[src/rtl/riscv_mem_arbiter_pkg.sv]
// ---------------------------------------------------------------------------
// riscv_mem_arbiter_pkg
// Shared definitions for the D/I cache-line memory arbiter:
//   arb_state_t : arbiter FSM states (idle, serving D side, serving I side)
//   arb_gnt_t   : grant encoding used for the round-robin last-grant record
//   pickGrant   : chooses the winning side for a set of pending requests
// ---------------------------------------------------------------------------
package riscv_mem_arbiter_pkg;

    typedef enum logic [1:0] {
        ST_IDLE   = 2'd0,
        ST_D_BUSY = 2'd1,
        ST_I_BUSY = 2'd2
    } arb_state_t;

    typedef enum logic {
        GNT_D = 1'b0,
        GNT_I = 1'b1
    } arb_gnt_t;

    // On a tie the side that was not served last wins, so neither cache
    // can starve the other while both keep requesting.
    function automatic arb_gnt_t pickGrant(input logic dReq,
                                           input logic iReq,
                                           input arb_gnt_t lastGnt);
        arb_gnt_t gnt;
        if (dReq && iReq) begin
            gnt = (lastGnt == GNT_I) ? GNT_D : GNT_I;
        end else if (dReq) begin
            gnt = GNT_D;
        end else begin
            gnt = GNT_I;
        end
        return gnt;
    endfunction

endpackage

[src/rtl/riscv_mem_arbiter.sv]
// ---------------------------------------------------------------------------
// riscv_mem_arbiter
// Shares one DRAM line port between the D-cache and I-cache refill FSMs.
// Round-robin arbitration, one transaction at a time, with a sticky timeout
// flag if the DRAM takes TIMEOUT cycles or more to answer.
//
// Parameters:
//   DATA_WIDTH : cache line width in bits
//   S_ADDR     : line-address width
//   TIMEOUT    : wait cycles without mem_ready before the error flag sets
//
// Ports:
//   i_riscv_arb_clk / i_riscv_arb_rst_n : clock, synchronous active-low reset
//   i_riscv_arb_d_wren/_d_rden/_d_addr/_d_wdata : D-side line request
//   o_riscv_arb_d_ready/_d_rdata                : D-side completion and data
//   i_riscv_arb_i_rden/_i_addr                  : I-side line read request
//   o_riscv_arb_i_ready/_i_rdata                : I-side completion and data
//   o_riscv_arb_mem_wren/_rden/_addr/_wdata     : registered DRAM command
//   i_riscv_arb_mem_rdata/_mem_ready            : DRAM response
//   o_riscv_arb_timeout                         : sticky DRAM timeout flag
// ---------------------------------------------------------------------------
module riscv_mem_arbiter
    import riscv_mem_arbiter_pkg::*;
#(
    parameter int DATA_WIDTH = 128,
    parameter int S_ADDR     = 10,
    parameter int TIMEOUT    = 1024
) (
    input  logic                  i_riscv_arb_clk,
    input  logic                  i_riscv_arb_rst_n,
    input  logic                  i_riscv_arb_d_wren,
    input  logic                  i_riscv_arb_d_rden,
    input  logic [S_ADDR-1:0]     i_riscv_arb_d_addr,
    input  logic [DATA_WIDTH-1:0] i_riscv_arb_d_wdata,
    output logic                  o_riscv_arb_d_ready,
    output logic [DATA_WIDTH-1:0] o_riscv_arb_d_rdata,
    input  logic                  i_riscv_arb_i_rden,
    input  logic [S_ADDR-1:0]     i_riscv_arb_i_addr,
    output logic                  o_riscv_arb_i_ready,
    output logic [DATA_WIDTH-1:0] o_riscv_arb_i_rdata,
    output logic                  o_riscv_arb_mem_wren,
    output logic                  o_riscv_arb_mem_rden,
    output logic [S_ADDR-1:0]     o_riscv_arb_mem_addr,
    output logic [DATA_WIDTH-1:0] o_riscv_arb_mem_wdata,
    input  logic [DATA_WIDTH-1:0] i_riscv_arb_mem_rdata,
    input  logic                  i_riscv_arb_mem_ready,
    output logic                  o_riscv_arb_timeout
);

    localparam int               CNT_W   = $clog2(TIMEOUT + 1);
    localparam logic [CNT_W-1:0] CNT_MAX = CNT_W'(TIMEOUT);

    arb_state_t            r_state;
    arb_gnt_t              r_lastGnt;
    logic                  r_memWren;
    logic                  r_memRden;
    logic [S_ADDR-1:0]     r_memAddr;
    logic [DATA_WIDTH-1:0] r_memWdata;
    logic [CNT_W-1:0]      r_waitCnt;
    logic                  r_timeout;

    logic                  w_dReq;
    logic                  w_iReq;
    logic                  w_anyReq;
    arb_gnt_t              w_gnt;

    assign w_dReq   = i_riscv_arb_d_wren | i_riscv_arb_d_rden;
    assign w_iReq   = i_riscv_arb_i_rden;
    assign w_anyReq = w_dReq | w_iReq;
    assign w_gnt    = pickGrant(w_dReq, w_iReq, r_lastGnt);

    // Main FSM. The DRAM command is captured once at the grant edge and then
    // held from these registers, so requesters may change or drop their
    // inputs mid-transaction without disturbing the DRAM. Returning to IDLE
    // clears the strobes, which guarantees at least one low cycle between
    // transactions. The last-grant record only moves when a transaction
    // finishes; reset leaves it at I so D wins the first tie.
    always_ff @(posedge i_riscv_arb_clk) begin
        if (!i_riscv_arb_rst_n) begin
            r_state    <= ST_IDLE;
            r_lastGnt  <= GNT_I;
            r_memWren  <= 1'b0;
            r_memRden  <= 1'b0;
            r_memAddr  <= '0;
            r_memWdata <= '0;
        end else begin
            case (r_state)
                ST_IDLE: begin
                    if (w_anyReq) begin
                        if (w_gnt == GNT_D) begin
                            r_state    <= ST_D_BUSY;
                            r_memWren  <= i_riscv_arb_d_wren;
                            r_memRden  <= ~i_riscv_arb_d_wren;
                            r_memAddr  <= i_riscv_arb_d_addr;
                            r_memWdata <= i_riscv_arb_d_wdata;
                        end else begin
                            r_state   <= ST_I_BUSY;
                            r_memWren <= 1'b0;
                            r_memRden <= 1'b1;
                            r_memAddr <= i_riscv_arb_i_addr;
                        end
                    end
                end
                ST_D_BUSY: begin
                    if (i_riscv_arb_mem_ready) begin
                        r_state   <= ST_IDLE;
                        r_memWren <= 1'b0;
                        r_memRden <= 1'b0;
                        r_lastGnt <= GNT_D;
                    end
                end
                ST_I_BUSY: begin
                    if (i_riscv_arb_mem_ready) begin
                        r_state   <= ST_IDLE;
                        r_memWren <= 1'b0;
                        r_memRden <= 1'b0;
                        r_lastGnt <= GNT_I;
                    end
                end
                default: begin
                    r_state   <= ST_IDLE;
                    r_memWren <= 1'b0;
                    r_memRden <= 1'b0;
                end
            endcase
        end
    end

    // DRAM wait watchdog. The counter restarts on every grant and counts
    // busy cycles without mem_ready, saturating at TIMEOUT. The flag rises on
    // the same edge the count reaches TIMEOUT and is only cleared by reset;
    // the FSM itself keeps waiting for the DRAM.
    always_ff @(posedge i_riscv_arb_clk) begin
        if (!i_riscv_arb_rst_n) begin
            r_waitCnt <= '0;
            r_timeout <= 1'b0;
        end else if (r_state == ST_IDLE) begin
            if (w_anyReq) begin
                r_waitCnt <= '0;
            end
        end else if (!i_riscv_arb_mem_ready && (r_waitCnt != CNT_MAX)) begin
            r_waitCnt <= r_waitCnt + CNT_W'(1);
            if (r_waitCnt == (CNT_MAX - CNT_W'(1))) begin
                r_timeout <= 1'b1;
            end
        end
    end

    // Completion is routed combinationally to the side being served only,
    // so a stray mem_ready while idle never reaches either cache.
    assign o_riscv_arb_d_ready   = (r_state == ST_D_BUSY) & i_riscv_arb_mem_ready;
    assign o_riscv_arb_i_ready   = (r_state == ST_I_BUSY) & i_riscv_arb_mem_ready;
    assign o_riscv_arb_d_rdata   = i_riscv_arb_mem_rdata;
    assign o_riscv_arb_i_rdata   = i_riscv_arb_mem_rdata;

    assign o_riscv_arb_mem_wren  = r_memWren;
    assign o_riscv_arb_mem_rden  = r_memRden;
    assign o_riscv_arb_mem_addr  = r_memAddr;
    assign o_riscv_arb_mem_wdata = r_memWdata;
    assign o_riscv_arb_timeout   = r_timeout;

endmodule

[config.mk]
export PLATFORM = ihp-sg13g2
export DESIGN_NAME = riscv_mem_arbiter
export DESIGN_NICKNAME = d
export VERILOG_FILES = /design/src/rtl/riscv_mem_arbiter_pkg.sv /design/src/rtl/riscv_mem_arbiter.sv
export SDC_FILE = /design/constraint.sdc
export NUM_CORES = 1
export LEC_CHECK = 0
export BUFFER_PORTS_ARGS = -buffer_cell sg13g2_buf_2
export CORE_AREA = 18 18 215 218
export DETAILED_ROUTE_END_ITERATION = 8
export DIE_AREA = 0 0 233 236
export HOLD_SLACK_MARGIN = 0.06
export PLACE_DENSITY = 0.86
export SLEW_MARGIN = 30
export SYNTH_ARGS = -nofsm -noshare
export SYNTH_HDL_FRONTEND = slang
export SYNTH_SLANG_ARGS = --single-unit
[constraint.sdc]
create_clock -name i_riscv_arb_clk -period 1.3 [get_ports i_riscv_arb_clk]
set_clock_uncertainty 0.05 [all_clocks]
set_input_delay 0.195 -clock i_riscv_arb_clk [delete_from_list [all_inputs] [get_ports i_riscv_arb_clk]]
set_output_delay 0.195 -clock i_riscv_arb_clk [all_outputs]
set_load 0.03 [all_outputs]
==> results of run 1 <==
==> through the flow <==
| step | power [mW] | std cells | hold WS (ps) |
|---|---|---|---|
| 2_1_floorplan | 8.99 | 1139 | 230 |
| 3_3_place_gp | 9.17 | 1209 | 238 |
| 3_5_place_dp | 9.22 | 1209 | 242 |
| 4_1_cts | 14.8 | 1403 | 68.3 |
| 5_1_grt | 15.5 | 1406 | 69.3 |
| 6_report | 15.0 | 1406 | 80.6 |
==> logic make-up after synthesis <==
| logic type | Yosys count | share of synthesized area |
|---|---|---|
| simple gates | 331 | 0.192 |
| buf+inv | 320 | 0.171 |
| compound gates | 168 | 0.106 |
| flops | 155 | 0.519 |
| mux | 10 | 0.0124 |
| other cells | 1 | 0.000496 |
==> what timing repair did <==
item | 4_1_cts | 5_1_grt
hold buffers | 140 | 0
pin swaps | 0 | 5
setup buffers | 0 | 3
gates resized for setup | 1 | 13
endpoints found under the setup margin | 1 | 29
hold endpoints to repair | 135 | 0
==> state kept, by name (all words and copies together), names as in the netlist <==
signal,flops
o_riscv_arb_mem_rden,1
o_riscv_arb_timeout,1
o_riscv_arb_mem_addr,10
r_lastGnt,1
o_riscv_arb_mem_wdata,128
r_waitCnt,11
o_riscv_arb_mem_wren,1
r_state,2
==> layout by cell type, fill, tap and decap left out <==
cell and n:
a21oi_1 151, a21oi_2 3, a221oi_1 1, a22oi_1 3
and2_1 2, and2_2 1, and3_1 1, and4_1 2
buf_1 50, buf_16 16, buf_2 320, buf_4 5
buf_8 44, dfrbpq_1 155, dlygate4sd3_1 140, inv_1 12
mux2_1 10, nand2_1 143, nand2_2 1, nand2b_1 140
nand3_1 3, nand3b_1 2, nand4_1 3, nor2_1 8
nor2_2 1, nor2b_1 5, nor2b_2 1, nor3_1 4
nor3_2 2, nor4_1 3, nor4_2 1, o21ai_1 10
or2_1 1, or3_1 7, tiehi 155
==> layer usage <==
layer | vias to the layer above | global-route usage | share of wire
Metal5 | - | 0 | 0
Metal4 | 0 | 0.0201 | 0.079
Metal3 | 463 | 0.151 | 0.41
Metal2 | 3907 | 0.262 | 0.51
Metal1 | 3721 | - | -
==> final cells by class <==
| cell class | count | area (sq um) |
|---|---|---|
| Clock buffer | 49 | 1500 |
| Clock inverter | 5 | 27.2 |
| Fill cell | 1975 | 17900 |
| Inverter | 7 | 38.1 |
| Multi-Input combinational cell | 509 | 4560 |
| Sequential cell | 155 | 7590 |
| Tie cell | 155 | 1120 |
| Timing Repair Buffer | 526 | 5880 |
==> critical path, delay by kind of cell (launching register included) <==
family | cells | cell delay [ps]
buf+inv | 3 | 330
flops | 1 | 190
simple gates | 1 | 160
==> power groups by stage <==
stage          Combinational (mW)  Clock [mW]  Sequential, mW
6_report                     2.46        5.38            7.14
3_3_place_gp                 2.01           0            7.16
2_1_floorplan                1.48           0            7.51
5_1_grt                      2.61        5.70            7.16
3_5_place_dp                 2.05           0            7.17
4_1_cts                      2.33        5.40            7.12
==> synth_stat cells, types with 5 or more instances <==
cell type	count
buf_1	274
dfrbpq_1	155
a21oi_1	152
nand2_1	144
nand2b_1	140
buf_2	29
mux2_1	10
o21ai_1	10
nor2_1	8
buf_8	7
inv_1	7
or3_1	7
nor2b_1	5
nor3_1	5
==> worst paths after layout <==
check / start / endpoint / slack, ps / depth (start not counted)
worst min register to register: o_riscv_arb_mem_addr[9] / o_riscv_arb_mem_addr[9] / 250 / 2
worst min-delay path: i_riscv_arb_i_addr[5] / o_riscv_arb_mem_addr[5] / 80 / 4
worst max-delay path: r_state[0] / o_riscv_arb_i_ready / 30 / 4
worst max register to register: r_lastGnt / o_riscv_arb_mem_wdata[124] / 70 / 8
==> impl_metrics.tcl, run 1 <==
set metrics [dict create \
    peakVddDrop_uv 15300 \
    drive_above_1_share 0.281 \
    maxCapViolations 0 \
    slowest_delay_ps 190 \
    drtIter0Drc 632 \
    core_area_sq_mm 0.0386 \
    cts_inserted_buffers 49 \
    outcome "finished, violations left" \
    grt_usage 0.104 \
    p_clk_frac 0.359 \
    fin_nets 1685 \
    diodes 0 \
    overflow 0 \
    synth_cells 985 \
    syn_avg_cell_area_sq_um 14.9 \
    tritoncts "done" \
    violations "max-fanout violations" \
    critPathSlowestCell "dfrbpq_1" \
    io_buffers 296 \
    tightestPinTransition_ps 218 \
    switching_share 0.212 \
    synthTopCellsByArea "dfrbpq_1 52%, buf_1 14%, a21oi_1 9.4%" \
    synth_flop_cell "dfrbpq_1" \
    fin_area_sq_mm 0.0207 \
    endpoint_kind "output port" \
    wl_metal2_um 23000 \
    fin_util 0.537 \
    wl_metal4_um 3560 \
    vias_per_cell 5.75 \
    place_congestion 0.596 \
    drv_fanout 1 \
    p_per_area_mw_per_mm2 723 \
    seqPwrFrac 0.476 \
    hp-class "primary input to register" \
    clkTransAtPathRegs_ps 30 \
    grt_pass1_vias 7969 \
    yosysSeqAreaShare 0.519 \
    clockRootBuffer "buf_8" \
    routed_wl_um 45000 \
    critPathLaunchType "register" \
    power.share.combinational 0.164 \
    dp_slack_ps -48.0 \
    dieHeight_um 236 \
    critical_path_class "register to output port" \
    fin_crit_ps 1270 \
    vias 8091 \
    required_ps 1050 \
    rows 52 \
    crit_fanout 6 \
    wire_per_inst_um 32.0 \
    die_w_um 233 \
    hold_viol_final 0 \
    ios 681 \
    setup_tns_ps 0 \
    final-max-slew-violation-count 0 \
    clock_sinks 155 \
    clkLatencyLatePin_ps 360 \
    synth_cell_type_count 31 \
    ant_nets 0 \
    die-area_sq_mm 0.0550 \
    p_switching_mw 3.18 \
    crit_arrival_ps 1030 \
    place_area_sq_mm 0.0168 \
    drcViolationCount 0 \
    wl_metal3_um 18500 \
    dp_hpwl_um 28300 \
    p_int_mw 11.8 \
    grt_pass1_wl_um 64100 \
    ys_ff_latch 155 \
    htree_levels 5 \
    crit_path_cell_trace "buf_2, inv_1, and3_1, buf_4" \
    yosysTopAreaCell "dfrbpq_1" \
    min_period_over_period 0.978 \
    clock_path_buffers 3 \
    worst_slack_ps 28.8 \
    power_leakage_nw 1320 \
    antenna_found_initial 0 \
    grt_max_degree 17 \
    first_pass_iters 5 \
    nWellTaps 0 \
    synth_top_area_share 0.519 \
    timing.fmax_mhz 787 \
    slew-limit-headroom 0.913 \
    area_growth_pct 41.6 \
    start_util 0.379 \
    synth_warnings 1 \
    setup_viol 0 \
    syn_area_sq_mm 0.0146 \
]
Power figures use the tool's default switching activity.
==> run 2: changes to the inputs <==
--- a/config.mk
+++ b/config.mk
@@ -6,11 +6,11 @@
 export NUM_CORES = 1
 export LEC_CHECK = 0
 export BUFFER_PORTS_ARGS = -buffer_cell sg13g2_buf_2
-export CORE_AREA = 18 18 215 218
+export CORE_MARGIN = 25
+export CORE_UTILIZATION = 43
 export DETAILED_ROUTE_END_ITERATION = 8
-export DIE_AREA = 0 0 233 236
 export HOLD_SLACK_MARGIN = 0.06
-export PLACE_DENSITY = 0.86
+export PLACE_DENSITY = 0.95
 export SLEW_MARGIN = 30
 export SYNTH_ARGS = -nofsm -noshare
 export SYNTH_HDL_FRONTEND = slang
==> impl_metrics.tcl, run 2 (synthesis results as in run 1) <==
set metrics [dict create \
    wire_per_inst_um 38.4 \
    wl_metal3_um 22700 \
    final_common_cell "buf_2" \
    placed_cells 1219 \
    area_growth_pct 44.1 \
    clkLatencyLatePin_ps 370 \
    fin_util 0.632 \
    grt_pass1_wl_um 72600 \
    place_congestion 0.637 \
    die_w_um 234 \
    cts_inserted_buffers 49 \
    setup_tns_ps -9.55 \
    critPathLaunchType "register" \
    die-area_sq_mm 0.0550 \
    vias 8783 \
    fin_crit_ps 1310 \
    grt_usage 0.121 \
    diodes 0 \
    ant_nets 0 \
    endpoint_kind "register" \
    io_buffers 296 \
    wl_metal2_um 26000 \
    violations "max-fanout violations, negative setup slack" \
    dieHeight_um 234 \
    outcome "finished, violations left" \
    slew-limit-headroom 0.902 \
    stdcell_count 1415 \
    drive_above_1_share 0.301 \
    largest_reg_flops 128 \
    htree_levels 5 \
    tightestPinTransition_ps 247 \
    layout_common_cells "324 x buf_2, 155 x tiehi, 154 x dfrbpq_1, 143 x nand2_1, 142 x a21oi_1" \
    routed_wl_um 54300 \
    vias_per_cell 6.21 \
    power_leakage_nw 997 \
    clkTransAtPathRegs_ps 30 \
    min_period_over_period 1.01 \
    overflow 0 \
    drcViolationCount 0 \
    dp_hpwl_um 33000 \
    start_util 0.439 \
    setup_viol 1 \
    wl_metal4_um 5380 \
    fin_nets 1694 \
    drv_fanout 1 \
    ios 681 \
    required_ps 1470 \
    final-max-slew-violation-count 0 \
    first_pass_iters 5 \
    core_area_sq_mm 0.0334 \
    maxCapViolations 0 \
    critical_path_class "register to register" \
    clockRootBuffer "buf_8" \
    crit_arrival_ps 1480 \
    tritoncts "done" \
    p_per_area_mw_per_mm2 726 \
    worst_slack_ps -9.55 \
    grt_pass1_vias 8300 \
    antenna_found_initial 0 \
    hp-class "primary input to register" \
    nWellTaps 0 \
    drtIter0Drc 897 \
    grt_max_degree 17 \
    clock_sinks 155 \
    rows 48 \
    crit_fanout 8 \
    peakVddDrop_uv 13900 \
    rsz0062_at_grt "yes" \
    hold_ws_ps 78.5 \
    timing.fmax_mhz 764 \
    clock_path_buffers 3 \
    hold_viol_final 0 \
]
-- run 2: path summary, 6_finish.rpt --
check	depth (start not counted)	slack (ps)	from	to
worst max-delay path	8	-10	r_lastGnt	o_riscv_arb_mem_addr[0]
worst min-delay path	4	80	i_riscv_arb_i_addr[8]	o_riscv_arb_mem_addr[8]
worst min register to register	2	250	o_riscv_arb_mem_wdata[90]	o_riscv_arb_mem_wdata[90]
worst max register to register	8	-10	r_lastGnt	o_riscv_arb_mem_addr[0]
-- run 2: routing by layer --
layer,up-vias,global-route usage,share of wire
Metal1,3742,-,-
Metal5,-,0.00120,0.0045
Metal3,694,0.182,0.42
Metal4,16,0.0180,0.099
Metal2,4331,0.297,0.48
-- run 2: report_power, final --
part / total [mW] / switching (mW) / internal [mW]
sequential: 7.16 / 0.181 / 6.98
clock: 5.45 / 1.79 / 3.66
combinational: 2.69 / 1.42 / 1.27
total: 15.3 / 3.40 / 11.9
-- run 2: layout make-up --
type                       instances  area [sq um]
timing repair buffer             535          6190
tie                              155          1120
multi-input combinational        509          4620
fill                            1425         12300
clock inverter                     5          27.2
sequential                       155          7600
clock buffer                      49          1500
inverter                           7          41.7
-- run 2: through the flow --
stage | worst slack [ps] | cell area (sq um) | power (mW)
after floorplan | 191 | 15800 | 8.99
after global placement | -28.5 | 17100 | 9.25
after detailed placement | -120 | 17100 | 9.33
after CTS | 8.09 | 20900 | 15.0
after global routing | -75.7 | 21100 | 15.7
final | -9.55 | 21100 | 15.3
-- run 2: worst max-delay path, cell delays in order, from the launching register on --
cell and delay, ps:
dfrbpq_1 170, inv_2 40, a22oi_1 100, buf_1 100, buf_1 130, buf_2 180, mux2_1 130, nand2_1 100
a21oi_1 160
-- run 2: repair_timing --
action,CTS,global route
setup endpoints to repair,7,49
gates resized for setup,5,44
hold buffers,137,2
pin swaps,0,4
cloned,0,0
setup buffers,0,3
hold endpoints to repair,135,1
==> run 3: changes to the inputs <==
--- a/config.mk
+++ b/config.mk
@@ -11,6 +11,7 @@
 export DETAILED_ROUTE_END_ITERATION = 8
 export HOLD_SLACK_MARGIN = 0.06
 export PLACE_DENSITY = 0.95
+export SKIP_CTS_REPAIR_TIMING = 1
 export SLEW_MARGIN = 30
 export SYNTH_ARGS = -nofsm -noshare
 export SYNTH_HDL_FRONTEND = slang
==> impl_metrics.tcl, run 3 (synthesis results as in run 1) <==
set metrics [dict create \
    outcome "finished, violations left" \
    violations "max-fanout violations, negative setup slack" \
    clkLatencyLatePin_ps 370 \
    power.share.combinational 0.174 \
    wire_per_inst_um 36.4 \
    htree_levels 5 \
    hp-class "primary input to register" \
    vias 8506 \
    dieHeight_um 234 \
    cts_inserted_buffers 49 \
    peakVddDrop_uv 9840 \
    stdcell_count 1413 \
    ant_nets 0 \
    placed_cells 1219 \
    grt_max_degree 17 \
    setup_viol 2 \
    crit_arrival_ps 1500 \
    grt_pass1_wl_um 56900 \
    io_buffers 296 \
    min_period_over_period 1.01 \
    vias_per_cell 6.02 \
    area_growth_pct 43.4 \
    drive_above_1_share 0.297 \
    rsz0062_at_grt "yes" \
    crit_path_cell_trace "inv_2, a22oi_1, and2_2, buf_2, buf_8, buf_8, buf_1, nand2b_1, a21oi_1" \
    required_ps 1490 \
    drtIter0Drc 726 \
    p_per_area_mw_per_mm2 725 \
    rows 48 \
    seqPwrFrac 0.470 \
    die-area_sq_mm 0.0550 \
    crit_fanout 7 \
    drv_fanout 1 \
    endpoint_kind "register" \
    slowest_delay_ps 200 \
    hold_viol_final 0 \
    critPathLaunchType "register" \
    cp_common_cell "buf_8" \
    grt_usage 0.0936 \
    core_area_sq_mm 0.0334 \
    critPathSlowestCell "and2_2" \
    overflow 0 \
    place_congestion 0.637 \
    fin_nets 1692 \
    timing.fmax_mhz 764 \
    clkTransAtPathRegs_ps 30 \
    critical_path_class "register to register" \
    p_clk_frac 0.356 \
    fin_crit_ps 1310 \
    p_switching_mw 3.32 \
    final-max-slew-violation-count 0 \
    slew-limit-headroom 0.908 \
    start_util 0.439 \
    die_w_um 234 \
    setup_tns_ps -17.3 \
    clockRootBuffer "buf_8" \
    first_pass_iters 5 \
    clock_path_buffers 3 \
    clock_sinks 155 \
    power_leakage_nw 1000 \
    p_int_mw 11.9 \
    antenna_found_initial 0 \
    dp_hpwl_um 33000 \
    worst_slack_ps -9.43 \
    diodes 0 \
    switching_share 0.218 \
    drcViolationCount 0 \
    tritoncts "done" \
    nWellTaps 0 \
    power_mw 15.2 \
    final_common_cell "buf_2" \
    maxCapViolations 0 \
    grt_pass1_vias 7159 \
    layout_common_cells "323 x buf_2, 155 x dfrbpq_1, 155 x tiehi, 146 x a21oi_1, 142 x nand2_1" \
    largest_reg_flops 128 \
    routed_wl_um 51500 \
    ios 681 \
    tightestPinTransition_ps 230 \
]
run 3: per-layer routing:
layer / routed length, um / track usage / share of wire
Metal2: 25400 / 0.211 / 0.49
Metal3: 22400 / 0.162 / 0.43
Metal4: 3600 / 0.00540 / 0.070
Metal5: 160 / 0.000758 / 0.0031
run 3: area by class of cell:
class	count	area, sq um
repair buffers	533	6110
clock buffers	49	1500
flip-flops and latches	155	7590
tie cells	155	1120
inverters	7	39.9
clock inverters	5	27.2
fillers	1419	12400
multi-input cells	509	4600
run 3: worst paths after layout:
path                              from                         to  slack, ps  depth (start not counted)
max reg2reg                  r_lastGnt  o_riscv_arb_mem_wdata[48]         -9                          9
min reg2reg  o_riscv_arb_mem_wdata[90]  o_riscv_arb_mem_wdata[90]        250                          2
min              i_riscv_arb_i_addr[1]    o_riscv_arb_mem_addr[1]         70                          4
max                          r_lastGnt  o_riscv_arb_mem_wdata[48]         -9                          9
run 3: per-stage QoR:
| step | setup WS (ps) | cell area, sq um | util | hold WS [ps] |
|---|---|---|---|---|
| 6_report | -9.43 | 21000 | 0.629 | 71.2 |
| 5_1_grt | -111 | 21000 | 0.629 | 52.8 |
| 3_3_place_gp | -28.5 | 17100 | 0.512 | 236 |
| 2_1_floorplan | 191 | 15800 | - | 230 |
| 3_5_place_dp | -120 | 17100 | 0.512 | 242 |
| 4_1_cts | -73.9 | 18600 | 0.558 | -77.8 |
run 3: worst max-delay path: cells and delay by family, from the launching register on:
kind,cells,cell delay (ps)
buffers and inverters,5,440
AND/OR/NAND/NOR,2,300
flip-flops,1,190
AO/OA/AOI/OAI,2,190
run 3: power groups by stage:
stage | logic [mW] | clock network (mW) | registers, mW
floorplan | 1.48 | 0 | 7.51
global placement | 2.10 | 0 | 7.15
detailed placement | 2.16 | 0 | 7.17
CTS | 2.19 | 5.38 | 7.13
global route | 2.79 | 5.68 | 7.17
finish | 2.65 | 5.42 | 7.15
